### src/rtl/gas_scan_controller.sv
// -----------------------------------------------------------------------------
// gas_scan_controller
//
// Shares one gas detector between NCH room sensor lines. For each channel in
// turn the detector is held in reset, fed WIN bits of that channel's serial
// data, and then its 3-bit gas flags are sampled. The flags are accumulated
// per channel (sticky until clr). Any non-zero sample is reported to the
// alarm unit before the scan moves on.
//
// Optional feature (compile-time macro GAS_SCAN_MASK_EN):
//   Adds input ch_mask. Masked channels are skipped, searching cyclically.
//   With every channel masked the block parks in IDLE.
//
// Ports:
//   clk          clock, rising edge
//   arst         asynchronous reset, active-high
//   enable       scanning enabled (looked at only in IDLE and NEXT)
//   ch_din       serial data, one bit per channel
//   ch_mask      (GAS_SCAN_MASK_EN only) 1 = skip that channel
//   det_rst      registered reset to the shared detector, active-high
//   det_din      serial data to the detector (selected channel during RUN)
//   det_flags    detector output: [2] dioxide, [1] monoxide, [0] methane
//   ch_flags     sticky flags, channel i at [3i+2:3i]
//   clr          clear all ch_flags on the next edge
//   alarm_req    detection report pending
//   alarm_ack    alarm unit accepts the report
//   alarm_ch     channel of the report
//   alarm_gas    flags of the report
//   busy         state is not IDLE
//   dbg_state_o  current FSM state (debug)
//   dbg_cur_o    current channel index (debug)
//
// Handshake: alarm_req rises together with alarm_ch/alarm_gas when a
// detection is sampled and all three stay stable until alarm_ack is seen
// high on a rising edge while the report is pending; that edge drops
// alarm_req. alarm_ack at any other time has no effect.
// -----------------------------------------------------------------------------
module gas_scan_controller #(
  parameter int NCH     = 4,
  parameter int CHW     = 2,
  parameter int WIN     = 64,
  parameter int RST_CYC = 2
) (
  input  logic               clk,
  input  logic               arst,
  input  logic               enable,
  input  logic [NCH-1:0]     ch_din,
`ifdef GAS_SCAN_MASK_EN
  input  logic [NCH-1:0]     ch_mask,
`endif
  output logic               det_rst,
  output logic               det_din,
  input  logic [2:0]         det_flags,
  output logic [3*NCH-1:0]   ch_flags,
  input  logic               clr,
  output logic               alarm_req,
  input  logic               alarm_ack,
  output logic [CHW-1:0]     alarm_ch,
  output logic [2:0]         alarm_gas,
  output logic               busy,
  output logic [2:0]         dbg_state_o,
  output logic [CHW-1:0]     dbg_cur_o
);

  typedef enum logic [2:0] {
    S_IDLE   = 3'd0,
    S_RESET  = 3'd1,
    S_RUN    = 3'd2,
    S_SAMPLE = 3'd3,
    S_REPORT = 3'd4,
    S_NEXT   = 3'd5
  } state_t;

  // One counter times both the reset pulse and the RUN window.
  localparam int CNT_MAX = (WIN > RST_CYC) ? WIN : RST_CYC;
  localparam int CNTW    = (CNT_MAX > 1) ? $clog2(CNT_MAX) : 1;

  state_t             state_q, state_d;
  logic [CHW-1:0]     cur_q, cur_d;
  logic [CNTW-1:0]    cnt_q, cnt_d;
  logic [3*NCH-1:0]   flags_q, flags_d;
  logic               req_q, req_d;
  logic [CHW-1:0]     ach_q, ach_d;
  logic [2:0]         agas_q, agas_d;
  logic               det_rst_q, det_rst_d;

  // Channel to start on when leaving IDLE, channel to move to from NEXT,
  // and whether there is anything to scan at all.
  logic [CHW-1:0]     cur_start;
  logic [CHW-1:0]     cur_adv;
  logic               scan_ok;

  function automatic logic [CHW-1:0] wrap_inc(input logic [CHW-1:0] c);
    if (c == CHW'(NCH - 1)) return '0;
    return c + 1'b1;
  endfunction

`ifdef GAS_SCAN_MASK_EN
  // First unmasked channel at or after 'start', cyclically. Returns 'start'
  // when everything is masked; callers gate on scan_ok in that case.
  function automatic logic [CHW-1:0] first_unmasked(input logic [CHW-1:0] start,
                                                    input logic [NCH-1:0] m);
    logic [CHW-1:0] p;
    logic [CHW-1:0] r;
    logic           found;
    p     = start;
    r     = start;
    found = 1'b0;
    for (int k = 0; k < NCH; k++) begin
      if (!found && !m[p]) begin
        r     = p;
        found = 1'b1;
      end
      p = wrap_inc(p);
    end
    return r;
  endfunction

  always_comb begin
    scan_ok   = |(~ch_mask);
    cur_start = first_unmasked(cur_q, ch_mask);
    cur_adv   = first_unmasked(wrap_inc(cur_q), ch_mask);
  end
`else
  always_comb begin
    scan_ok   = 1'b1;
    cur_start = cur_q;
    cur_adv   = wrap_inc(cur_q);
  end
`endif

  always_comb begin
    state_d = state_q;
    cur_d   = cur_q;
    cnt_d   = cnt_q;
    // clr wipes history; a coinciding SAMPLE then ORs into the cleared value.
    flags_d = clr ? '0 : flags_q;
    req_d   = req_q;
    ach_d   = ach_q;
    agas_d  = agas_q;

    case (state_q)
      S_IDLE: begin
        if (enable && scan_ok) begin
          state_d = S_RESET;
          cur_d   = cur_start;
          cnt_d   = '0;
        end
      end
      S_RESET: begin
        if (cnt_q == CNTW'(RST_CYC - 1)) begin
          state_d = S_RUN;
          cnt_d   = '0;
        end else begin
          cnt_d = cnt_q + 1'b1;
        end
      end
      S_RUN: begin
        if (cnt_q == CNTW'(WIN - 1)) begin
          state_d = S_SAMPLE;
          cnt_d   = '0;
        end else begin
          cnt_d = cnt_q + 1'b1;
        end
      end
      S_SAMPLE: begin
        flags_d[3*cur_q +: 3] = flags_d[3*cur_q +: 3] | det_flags;
        if (det_flags != 3'b000) begin
          req_d   = 1'b1;
          ach_d   = cur_q;
          agas_d  = det_flags;
          state_d = S_REPORT;
        end else begin
          state_d = S_NEXT;
        end
      end
      S_REPORT: begin
        if (alarm_ack) begin
          req_d   = 1'b0;
          state_d = S_NEXT;
        end
      end
      S_NEXT: begin
        cur_d   = cur_adv;
        cnt_d   = '0;
        state_d = (enable && scan_ok) ? S_RESET : S_IDLE;
      end
      default: begin
        state_d = S_IDLE;
      end
    endcase

    // det_rst is registered, so it is decoded from the state being entered.
    det_rst_d = (state_d == S_IDLE) || (state_d == S_RESET) ||
                (state_d == S_REPORT);
  end

  always_ff @(posedge clk or posedge arst) begin
    if (arst) begin
      state_q   <= S_IDLE;
      cur_q     <= '0;
      cnt_q     <= '0;
      flags_q   <= '0;
      req_q     <= 1'b0;
      ach_q     <= '0;
      agas_q    <= 3'b000;
      det_rst_q <= 1'b1;
    end else begin
      state_q   <= state_d;
      cur_q     <= cur_d;
      cnt_q     <= cnt_d;
      flags_q   <= flags_d;
      req_q     <= req_d;
      ach_q     <= ach_d;
      agas_q    <= agas_d;
      det_rst_q <= det_rst_d;
    end
  end

  // Data path to the detector is a plain mux so the RUN bit seen on each
  // edge is the channel bit present in that same cycle.
  assign det_din     = (state_q == S_RUN) ? ch_din[cur_q] : 1'b0;
  assign det_rst     = det_rst_q;
  assign ch_flags    = flags_q;
  assign alarm_req   = req_q;
  assign alarm_ch    = ach_q;
  assign alarm_gas   = agas_q;
  assign busy        = (state_q != S_IDLE);
  assign dbg_state_o = state_q;
  assign dbg_cur_o   = cur_q;

endmodule

### config.mk
export PLATFORM = asap7
export DESIGN_NAME = gas_scan_controller
export DESIGN_NICKNAME = d
export VERILOG_FILES = /design/src/rtl/gas_scan_controller.sv
export SDC_FILE = /design/constraint.sdc
export NUM_CORES = 1
export LEC_CHECK = 0
export ABC_AREA = 1
export BUFFER_PORTS_ARGS = -buffer_cell BUFx2_ASAP7_75t_R
export CAP_MARGIN = 10
export CORE_ASPECT_RATIO = 0.8
export CORE_MARGIN = 1
export CORE_UTILIZATION = 35
export CORNER = WC
export DETAILED_ROUTE_END_ITERATION = 10
export HOLD_SLACK_MARGIN = 12.0
export PLACE_DENSITY_LB_ADDON = 0.08
export SLEW_MARGIN = 10
export SYNTH_ARGS = -nofsm -noshare
export SYNTH_HDL_FRONTEND = slang
export SYNTH_SLANG_ARGS = --single-unit
### constraint.sdc
# times in ps, capacitances in fF
create_clock -name clk -period 430 [get_ports clk]
set_input_delay 86 -clock clk [delete_from_list [all_inputs] [get_ports clk]]
set_output_delay 86 -clock clk [all_outputs]
set_load 0.5 [all_outputs]
; ---- Word-level counts from Yosys, hierarchy flattened
; Cells that the tools add are included.
[word_totals]
register_bits = 30
input_bits = 12
out_inout_bits = 26
wordCells = 64
[op_classes]
add_sub_neg = 3
multipliers = 1
n_lt_le_gt_ge = 1
n_eq_ne = 13
shift = 3
muxes = 23
bitwise = 1
reduce_logical = 11
[ops]
columns = op, n
row1 = $neg 4->34, 1
row2 = $shift 3x34->12 const A, 1
row3 = $shiftx 3x34->12, 1
row4 = $mux 12, 2
row5 = $pmux 6 s4, 1
row6 = $mux 6, 3
row7 = $pmux 3 s6, 1
row8 = $bwmux 12, 1
row9 = $mux 3, 4
row10 = $shiftx 12x5->3, 1
row11 = $eq 3x3->1 const B, 3
row12 = $mux 1, 7
row13 = $add 6x1->6 const B, 1
row14 = $eq 3x1->1 const B, 2
row15 = $eq 3x2->1 const B, 2
row16 = $eq 6x1->1 const B, 1
row17 = $eq 6x6->1 const B, 1
row18 = $logic_not 3->1, 2
row19 = $ne 2x2->1 const B, 3
row20 = $reduce_bool 3->1, 2
row21 = $mul 2x2->4 const A, 1
row22 = $mux 2, 2
row23 = $reduce_and 2->1, 2
row24 = $reduce_bool 4->1, 1
row25 = other kinds (9), 10

; ---- Depth between registers and ports, before layout
; Gate-level depths: netlist of run 1.
[logic_depth]
word_depth = 6
depth_mapped = 7
ltp_nobuf = 6

; ---- Worst setup path before layout of run 1
; Ideal clock, no wire load.
[synth_timing]
path_type = register to output
startpoint = register state_q[2], in the netlist dbg_state_o[2]
endpoint = output port det_din
arrival_ps = 266.1
required_ps = 344.0
slack_ps = 77.9
path_stages_with_launch = 5
n_path_buf = 0
path_cell_list = DFFASRHQNx1 AND2x2 NAND2x2 INVx1 OA21x2
[synth_via]
elab_chain_cells = 2
[synth_lines]
columns = element, line_no
row1 = start: declaration, 78  ; state_t state_q, state_d;
row2 = start signal: assignment, 209  ; state_q <= state_d;
row3 = $eq 3x2->1, 222  ; assign det_din = (state_q == S_RUN) ? ch_din[cur_q] : 1'b0;
row4 = $mux 1, 222
row5 = end: declaration, 52  ; output logic det_din,
; Every way passes these cells.

; ---- Worst setup path in the final report of run 1
[layout_timing]
startpoint = register cur_q[0], in the netlist dbg_cur_o[0]
endpoint = output port det_din
[layout_via]
elab_chain_cells = 3
[layout_lines]
columns = element, line_no
row1 = start: declaration, 79  ; logic [CHW-1:0] cur_q, cur_d;
row2 = start signal: assignment, 210  ; cur_q <= cur_d;
row3 = $bmux 1 s2, 222
row4 = $mux 1 (implied by the code), 222
row5 = $mux 1, 222
; Every way passes these cells. The select of a mux whose other input is x is not followed.

==> results.toml, run 1 <==
[timing]
layout_setup_ws_ps = -11.90
slew_headroom_pct = 51.49
fin_skew_ps = 7.900
fmax_ghz = 2.263
post-route-period-util_pct = 102.8
hold_viol = 0
rsz0062_at_grt = "yes"
post-route-min-period_ps = 441.9
worst_pin_slew_ps = 155.2
tns_ps = -11.90
setup_violations = 1
drv_slew = 0

[power]
seq_power_share_pct = 42.8
powerDensity_mw_per_mm2 = 2728
p_switching_uw = 28.70
pwr-share-comb_pct = 9.9
clkPwrFrac_pct = 47.3
p_int_uw = 70.13
peakVddDrop_uv = 1105
power_leakage_nw = 436.2
p_sw_share_pct = 28.91

[critical_path]
crit_path_start_kind = "flip-flop"
cp_max_fo = 5
critical_path_class = "reg2out"
critPathLaunch = "dbg_cur_o[0]"
reg2reg_slack_ps = 59
critPathCapture = "det_din"
reg2reg_depth = 7
rr_endpoint = "ch_flags[7]"
timing.rr.start = "dbg_cur_o[0]"
cp.arrival_ps = 356
slowest_stage = "DFFASRHQNx1"
path_depth = 5
cp.buffers_inverters = 2
slowest_delay_ps = 107
cp_top_family = "flip-flops"
cp.required_ps = 344
crit_path_end_kind = "primary output"
crit_chain = "BUFx6f -> AND2x4 -> AO22x2 -> OA21x2 -> BUFx3"

[floorplanning]
initial_utilization_pct = 36.52
ioPinCount = 38
die-area_um2 = 123.6
core_area_um2 = 79.49
die_width_um = 12.18
die_height_um = 10.15
fp-row-count = 29

[cts]
clockBufferDepth = 2
cts_tree = "built"
clock-sinks = 30
clk_latency_ps = 75
cts_max_level = 2
clkSlewWorstSetupHoldPaths_ps = 48
numCtsBuffers = 5
cts-root-buf = "BUFx2"
cts_hold_buffers = 0

[global_routing]
grt_pass1_wl_um = 917
grt_overflow_total = 0
grt_pass1_vias = 1904
grt_max_degree = 23
grtUsageTotal_pct = 5.894

[run]
max_cap_viol_count = 0

[detailed_routing]
wl_m2_um = 272
drc = 0
finalWirelength_um = 568
m4_length_um = 43
wl_per_cell_um = 1.556
drt_pre_antenna_iters = 3
ant_nets = 0
vias = 2017
dr_wl_m3_um = 239
drt_first_iter_violations = 33
viasPerCell = 5.526

[synthesis]
synth.area.top_cells = "DFFASRHQNx1 39%, OAI21x1 10%, NOR2x1 9.3%"
syn_avg_cell_area_um2 = 0.1314
synth_flop_cell = "DFFASRHQNx1"
yosysUniqueCellTypes = 28
seq_area_frac_synth_pct = 39.18
synth_area_um2 = 29.03
async_flop_share_pct = 100.0
ys_warn_count = 1
synth_area_leader_cell = "DFFASRHQNx1"
netlist_instances = 221
synth_most_common_cell = "INVx1"
synth-seq-cells = 30
synth_top_area_share_pct = 39.18
synth_common_cells = "38 x INVx1, 31 x NOR2x1, 30 x DFFASRHQNx1"

[place]
portBuffers = 37
place_ws_ps = 30.80
dp_hpwl_um = 456.6
gp_congestion = 0.5659

[layout]
finish.net_count = 318
drive_above_1_share_pct = 31.60
n_antenna_cell = 0
synthToLayoutAreaGrowth_pct = 25.36
n_fill_cell = 479

[outcome]
violations = "negative setup slack"
outcome = "finished, violations left"

[worst_hold_path]
hold_path.class = "in2async"
[routing by layer]
metal	GRT usage (%)	share of wire [%]	vias up
M3	9.933	42	71
M7	0	0	-
M6	0	0	0
M1	-	-	821
M5	1.520	2.1	0
M2	15.22	48	1109
M4	2.327	7.6	16
[flip-flops by register name (all words and copies together), names as in the netlist]
signal,cells
det_rst,1
dbg_cur_o,2
alarm_gas,3
alarm_ch,2
cnt_q,6
alarm_req,1
dbg_state_o,3
ch_flags,12
[what timing repair did]
item                                    4_1_cts  5_1_grt
pin swaps                                     2        2
endpoints found under the hold margin         0        0
endpoints found under the setup margin        1        2
setup buffers                                11        2
resized for setup                             9        2
[metrics by stage]
stage          utilization, %  total power [mW]  instances  instance area (µm²)  hold WS (ps)
3_5_place_dp            43.10           0.05357        344                34.26         106.5
5_1_grt                 45.78            0.1034        365                36.39         35.13
4_1_cts                 45.56            0.1007        363                36.22         37.30
6_report                45.78           0.09926        365                36.39         36.15
3_3_place_gp            43.10           0.05356        344                34.26         105.5
2_1_floorplan               -           0.05006        250                30.30         101.4
[final cells by class]
cell class	instances	area [µm²]	area share [%]
clock buffers	8	0.8165	2.244
inverters	44	2.114	5.809
multi-input cells	140	14.89	40.91
flip-flops and latches	30	11.37	31.25
well taps	58	1.691	4.647
tie cells	30	1.312	3.606
repair buffers	55	4.199	11.54
[cell families after synthesis]
logic type	count (synthesis)	share of synthesized area, %
AND/OR/NAND/NOR	77	25.67
AO/OA/AOI/OAI	57	21.85
buffers and inverters	50	9.844
flip-flops	30	39.18
XOR/XNOR	6	3.315
other	1	0.1507
[cell usage in the layout (no fill, tap or decap)]
cell,n
AOI21x1,7
BUFx10,1
NAND3x1,4
AND2x2,4
BUFx6f,2
NAND2x2,2
TIEHIx1,30
BUFx3,3
AND2x4,1
INVx1,36
INVx5,1
AND3x1,1
INVx2,6
OR3x1,1
BUFx8,1
AO21x1,12
NOR2x2,5
NOR3x1,1
NAND2x1,28
AO22x2,1
DFFASRHQNx1,30
AOI22x1,1
INVx4,1
NOR2x1,30
BUFx2,56
AO21x2,5
OA21x2,2
OAI21x1,25
AO22x1,1
XNOR2x2,1
OAI22x1,3
XOR2x2,5
[how the worst min path moves through the flow]
stage                     slack, ps            to  cells past startpoint    startpoint
final                            36      cnt_q[2]                      2          arst
after global routing             35      cnt_q[2]                      2          arst
after CTS                        37      cnt_q[2]                      2          arst
after detailed placement        106     alarm_req                      2     alarm_req
after global placement          105     alarm_req                      2     alarm_req
after floorplan                 101  alarm_gas[0]                      1  det_flags[0]
[power groups by stage]
stage / registers [mW] / clock network (mW) / logic (mW)
5_1_grt: 0.0424 / 0.0504 / 0.0106
2_1_floorplan: 0.0438 / 0 / 0.00628
3_5_place_dp: 0.0438 / 0 / 0.00977
6_report: 0.0424 / 0.0470 / 0.00983
3_3_place_gp: 0.0438 / 0 / 0.00976
4_1_cts: 0.0424 / 0.0483 / 0.00991
Note: power is estimated with default switching activity, not from simulation.
==> run 2: changes to the inputs <==
ABC_AREA = 0   (was 1)
CORE_UTILIZATION = 25   (was 35)
==> results.toml, run 2 <==
[floorplanning]
die_height_um = 11.12
initial_utilization_pct = 25.74
die_width_um = 13.40
ioPinCount = 38
core_area_um2 = 101.0
fp-row-count = 33
die-area_um2 = 149.1

[cts]
clk_latency_ps = 78
cts_max_level = 2
clkSlewWorstSetupHoldPaths_ps = 30
cts_tree = "built"
cts_hold_buffers = 0
cts-root-buf = "BUFx4"
clockBufferDepth = 2
numCtsBuffers = 5
clock-sinks = 30

[place]
dp_cells = 315
dp_hpwl_um = 469
portBuffers = 37
gp_congestion = 0.5221

[synthesis]
synth_flop_cell = "DFFASRHQNx1"
synth_common_cells = "30 x DFFASRHQNx1, 28 x AO21x1, 26 x INVx1"
ys_warn_count = 1
seq_area_frac_synth_pct = 43.72
synth_area_um2 = 26.01
netlist_instances = 183
synth-seq-cells = 30
yosysUniqueCellTypes = 34
synth.area.top_cells = "DFFASRHQNx1 44%, AO21x1 9.4%, NOR3x1 7.4%"
synth_top_area_share_pct = 43.72
synth_area_leader_cell = "DFFASRHQNx1"
synth_most_common_cell = "DFFASRHQNx1"
async_flop_share_pct = 100.0
syn_avg_cell_area_um2 = 0.1421

[layout]
drive_above_1_share_pct = 36.88
largest_register_ff_count = 12
finish.net_count = 274
fin_util_pct = 32.74
synthToLayoutAreaGrowth_pct = 27.18
n_antenna_cell = 0
layout_commonest_cell = "BUFx2"
stdcell_count = 329
n_fill_cell = 533
final_cell_mix = "52 x BUFx2, 30 x DFFASRHQNx1, 30 x TIEHIx1, 28 x AO21x1, 25 x INVx1"

[global_routing]
grt_max_degree = 23
grt_overflow_total = 0
grtUsageTotal_pct = 5.060
grt_pass1_wl_um = 927
grt_pass1_vias = 1789

[critical_path]
slowest_delay_ps = 104
reg2reg_slack_ps = 19
crit_chain = "AND2x2 -> AO21x1 -> OR2x2 -> OA211x2 -> BUFx3"
cp_max_fo = 3
crit_path_end_kind = "primary output"
cp.required_ps = 344
cp.arrival_ps = 375
cp.buffers_inverters = 1
crit_path_start_kind = "flip-flop"
slowest_stage = "DFFASRHQNx1"
critical_path_class = "reg2out"
cp_top_family = "flip-flops"

[timing]
fin_skew_ps = 4.525
rsz0062_at_grt = "yes"
hold_viol = 0
slew_headroom_pct = 49.36
worst_pin_slew_ps = 162.0
setup_violations = 1
post-route-min-period_ps = 460.7
drv_slew = 0
worst_hold_slack_ps = 43.51
layout_setup_ws_ps = -30.74
fmax_ghz = 2.170
post-route-period-util_pct = 107.1

[detailed_routing]
drt_pre_antenna_iters = 2
wl_per_cell_um = 1.860
drc = 0
ant_nets = 0
finalWirelength_um = 612
drt_first_iter_violations = 45
vias = 1932
viasPerCell = 5.872

[power]
peakVddDrop_uv = 819.3
powerDensity_mw_per_mm2 = 3174
power_leakage_nw = 411.9

[run]
max_cap_viol_count = 0

[outcome]
outcome = "finished, violations left"
violations = "negative setup slack"

[worst_hold_path]
hold_path.class = "in2reg"
[run 2: changes by cell type after synthesis, sizes merged, moves of 11 or more]
cell,previous run,this run
OAI21,25,4
NAND2,30,8
NOR2,35,4
AO21,17,30
INV,44,30
NOR3,1,12
[run 2: through the flow]
step	TNS (ps)	setup slack [ps]	total power [mW]	instance area [µm²]
global route	-44.93	-44.93	0.1091	33.08
CTS	-35.69	-35.69	0.1064	32.86
finish	-30.74	-30.74	0.1050	33.08
global placement	0	41.42	0.04892	31.58
floorplan	0	14.36	0.04642	27.28
detailed placement	0	42.24	0.04887	31.58
[run 2: final timing paths]
check / startpoint / endpoint / cells past startpoint
worst max-delay path: dbg_cur_o[0] / det_din / 5
max in group asynchronous: arst / alarm_ch[0] / 3
worst min register to register: alarm_req / alarm_req / 1
worst min-delay path: det_flags[0] / alarm_gas[0] / 2
min in group asynchronous: arst / dbg_state_o[0] / 2
worst max register to register: dbg_cur_o[0] / ch_flags[5] / 6
[run 2: cells by family (layout without fill, tap and decap cells)]
| logic type | Yosys count | count (layout) | synth area share (%) |
|---|---|---|---|
| other | 1 | 30 | 0.1682 |
| flip-flops | 30 | 30 | 43.72 |
| AO/OA/AOI/OAI | 50 | 50 | 19.51 |
| XOR/XNOR | 4 | 4 | 2.466 |
| AND/OR/NAND/NOR | 57 | 57 | 24.22 |
| buffers and inverters | 41 | 92 | 9.922 |
[run 2: final cells by class]
type / instances / area [µm²] / share of cell area [%]
multi-input cells: 111 / 12.01 / 36.32
flip-flops and latches: 30 / 11.37 / 34.38
repair buffers: 54 / 3.966 / 11.99
well taps: 66 / 1.925 / 5.818
inverters: 30 / 1.458 / 4.407
tie cells: 30 / 1.312 / 3.967
clock buffers: 8 / 1.035 / 3.129
[run 2: power breakdown]
part | switching, mW | internal, mW
Combinational | 0.00512 | 0.00214
Sequential | 0.0000000000000000574 | 0.0401
Clock | 0.0226 | 0.0346
[run 2: metal layers]
layer / vias up / GRT usage, % / routed length (µm)
M2: 1096 / 12.59 / 291
M5: 0 / 1.680 / 22
M4: 26 / 1.767 / 34
M3: 76 / 8.824 / 264
M1: 734 / - / -
M7: - / 0 / 0
M6: 0 / 0 / 0
[run 2: repair_timing]
action | CTS | global route
pin swaps | 1 | 1
resized for setup | 2 | 0
setup buffers | 3 | 3
endpoints found under the hold margin | 0 | 0
endpoints found under the setup margin | 2 | 4
==> run 3: changes to the inputs <==
BUFFER_PORTS_ARGS = -buffer_cell BUFx3_ASAP7_75t_R   (was -buffer_cell BUFx2_ASAP7_75t_R)
==> results.toml, run 3 (synthesized netlist as in run 2, its figures left out) <==
[place]
gp_congestion = 0.5224
dp_cells = 313
placed_area_um2 = 31.99
dp_hpwl_um = 450.6
place_ws_ps = 45.10
portBuffers = 37

[outcome]
outcome = "finished, violations left"
violations = "negative setup slack"

[critical_path]
critical_path_class = "reg2out"
cp_max_fo = 3
cp.required_ps = 344
cp.arrival_ps = 374
crit_path_start_kind = "flip-flop"
timing.rr.start = "dbg_cur_o[0]"
crit_path_end_kind = "primary output"
reg2reg_depth = 6
cp_top_family = "flip-flops"
cp.buffers_inverters = 1
slowest_stage = "DFFASRHQNx1"
rr_endpoint = "ch_flags[2]"
slowest_delay_ps = 104
reg2reg_slack_ps = 26
crit_chain = "AND2x2 -> AO21x1 -> OR2x2 -> OA211x2 -> BUFx3"

[global_routing]
grt_overflow_total = 0
grt_pass1_wl_um = 925
grt_max_degree = 24
grtUsageTotal_pct = 4.980
grt_pass1_vias = 1784

[layout]
synthToLayoutAreaGrowth_pct = 27.80
layout_commonest_cell = "BUFx3"
n_antenna_cell = 0
stdcell_count = 325
final_cell_mix = "38 x BUFx3, 30 x DFFASRHQNx1, 30 x TIEHIx1, 28 x AO21x1, 25 x INVx1"
largest_register_ff_count = 12
drive_above_1_share_pct = 35.91
fin_util_pct = 32.90
final_area_um2 = 33.24
finish.net_count = 270

[worst_hold_path]
worstHoldStart = "det_flags[0]"
whs_endpoint = "alarm_gas[0]"
hold_path.class = "in2reg"
hold_depth = 2

[timing]
post-route-min-period_ps = 460.3
post-route-period-util_pct = 107.1
worst_pin_slew_ps = 171.2
rsz0062_at_grt = "yes"
fin_skew_ps = 4.428
hold_viol = 0
slew_headroom_pct = 46.49
drv_slew = 0
setup_violations = 1
fmax_ghz = 2.172
layout_setup_ws_ps = -30.32

[cts]
cts_hold_buffers = 0
clockBufferDepth = 2
clock-sinks = 30
clk_latency_ps = 76
clkSlewWorstSetupHoldPaths_ps = 31
cts-root-buf = "BUFx4"
numCtsBuffers = 5
post_cts_resized = 0
cts_max_level = 2
cts_tree = "built"

[floorplanning]
initial_utilization_pct = 25.74
die_height_um = 11.12
ioPinCount = 38
die-area_um2 = 149.1
core_area_um2 = 101.0
die_width_um = 13.40
fp-row-count = 33

[power]
clkPwrFrac_pct = 52.6
p_switching_uw = 26.63
p_sw_share_pct = 26.25
p_int_uw = 74.38
seq_power_share_pct = 39.6
pwr-share-comb_pct = 7.9
power_leakage_nw = 436.6
powerDensity_mw_per_mm2 = 3052
power_uw = 101.4
peakVddDrop_uv = 1173

[detailed_routing]
wl_per_cell_um = 1.778
viasPerCell = 5.794
m4_length_um = 31
finalWirelength_um = 578
ant_nets = 0
drt_first_iter_violations = 52
drc = 0
drt_pre_antenna_iters = 4
top_layer = "M5"
dr_wl_m3_um = 258
vias = 1883
wl_m2_um = 265

[run]
max_cap_viol_count = 0
run 3: changes by cell type in the layout (fill, tap and decap cells not counted), sizes merged:
cell	change
BUF	-4
run 3: worst max path at each step:
stage	to	start	depth (start not counted)
detailed placement	det_din	dbg_cur_o[0]	5
finish	det_din	dbg_cur_o[0]	5
CTS	det_din	dbg_cur_o[0]	5
global route	det_din	dbg_cur_o[0]	5
global placement	ch_flags[5]	dbg_cur_o[0]	6
floorplan	det_din	dbg_cur_o[0]	6
run 3: area by class of cell:
cell class / count / area, µm²
Tie cell: 30 / 1.312
Timing Repair Buffer: 50 / 4.199
Inverter: 30 / 1.458
Sequential cell: 30 / 11.37
Tap cell: 66 / 1.925
Multi-Input combinational cell: 111 / 12.01
Clock buffer: 8 / 0.9623
Fill cell: 531 / 67.80
run 3: repair_timing:
action | 4_1_cts | 5_1_grt
endpoints found under the hold margin | 0 | 0
setup buffers | 2 | 2
pin swaps | 1 | 0
setup endpoints to repair | 2 | 2
run 3: power by group through the flow:
stage,combinational (mW),sequential (mW),clock (mW)
2_1_floorplan,0.00519,0.0412,0
3_3_place_gp,0.00807,0.0412,0
3_5_place_dp,0.00806,0.0412,0
4_1_cts,0.00808,0.0401,0.0551
5_1_grt,0.00857,0.0401,0.0573
6_report,0.00797,0.0401,0.0533
run 3: metrics by stage:
step | hold slack, ps | setup TNS (ps)
after floorplan | 80.36 | 0
after global placement | 86.99 | 0
after detailed placement | 86.20 | 0
after CTS | 37.14 | -35.25
after global routing | 35.12 | -45.39
final | 38.85 | -30.32
run 3: metal layers:
metal	vias to the layer above	GRT usage (%)
M7	-	0
M4	29	1.714
M2	1061	12.19
M1	726	-
M5	0	1.737
M6	0	0
M3	67	8.824
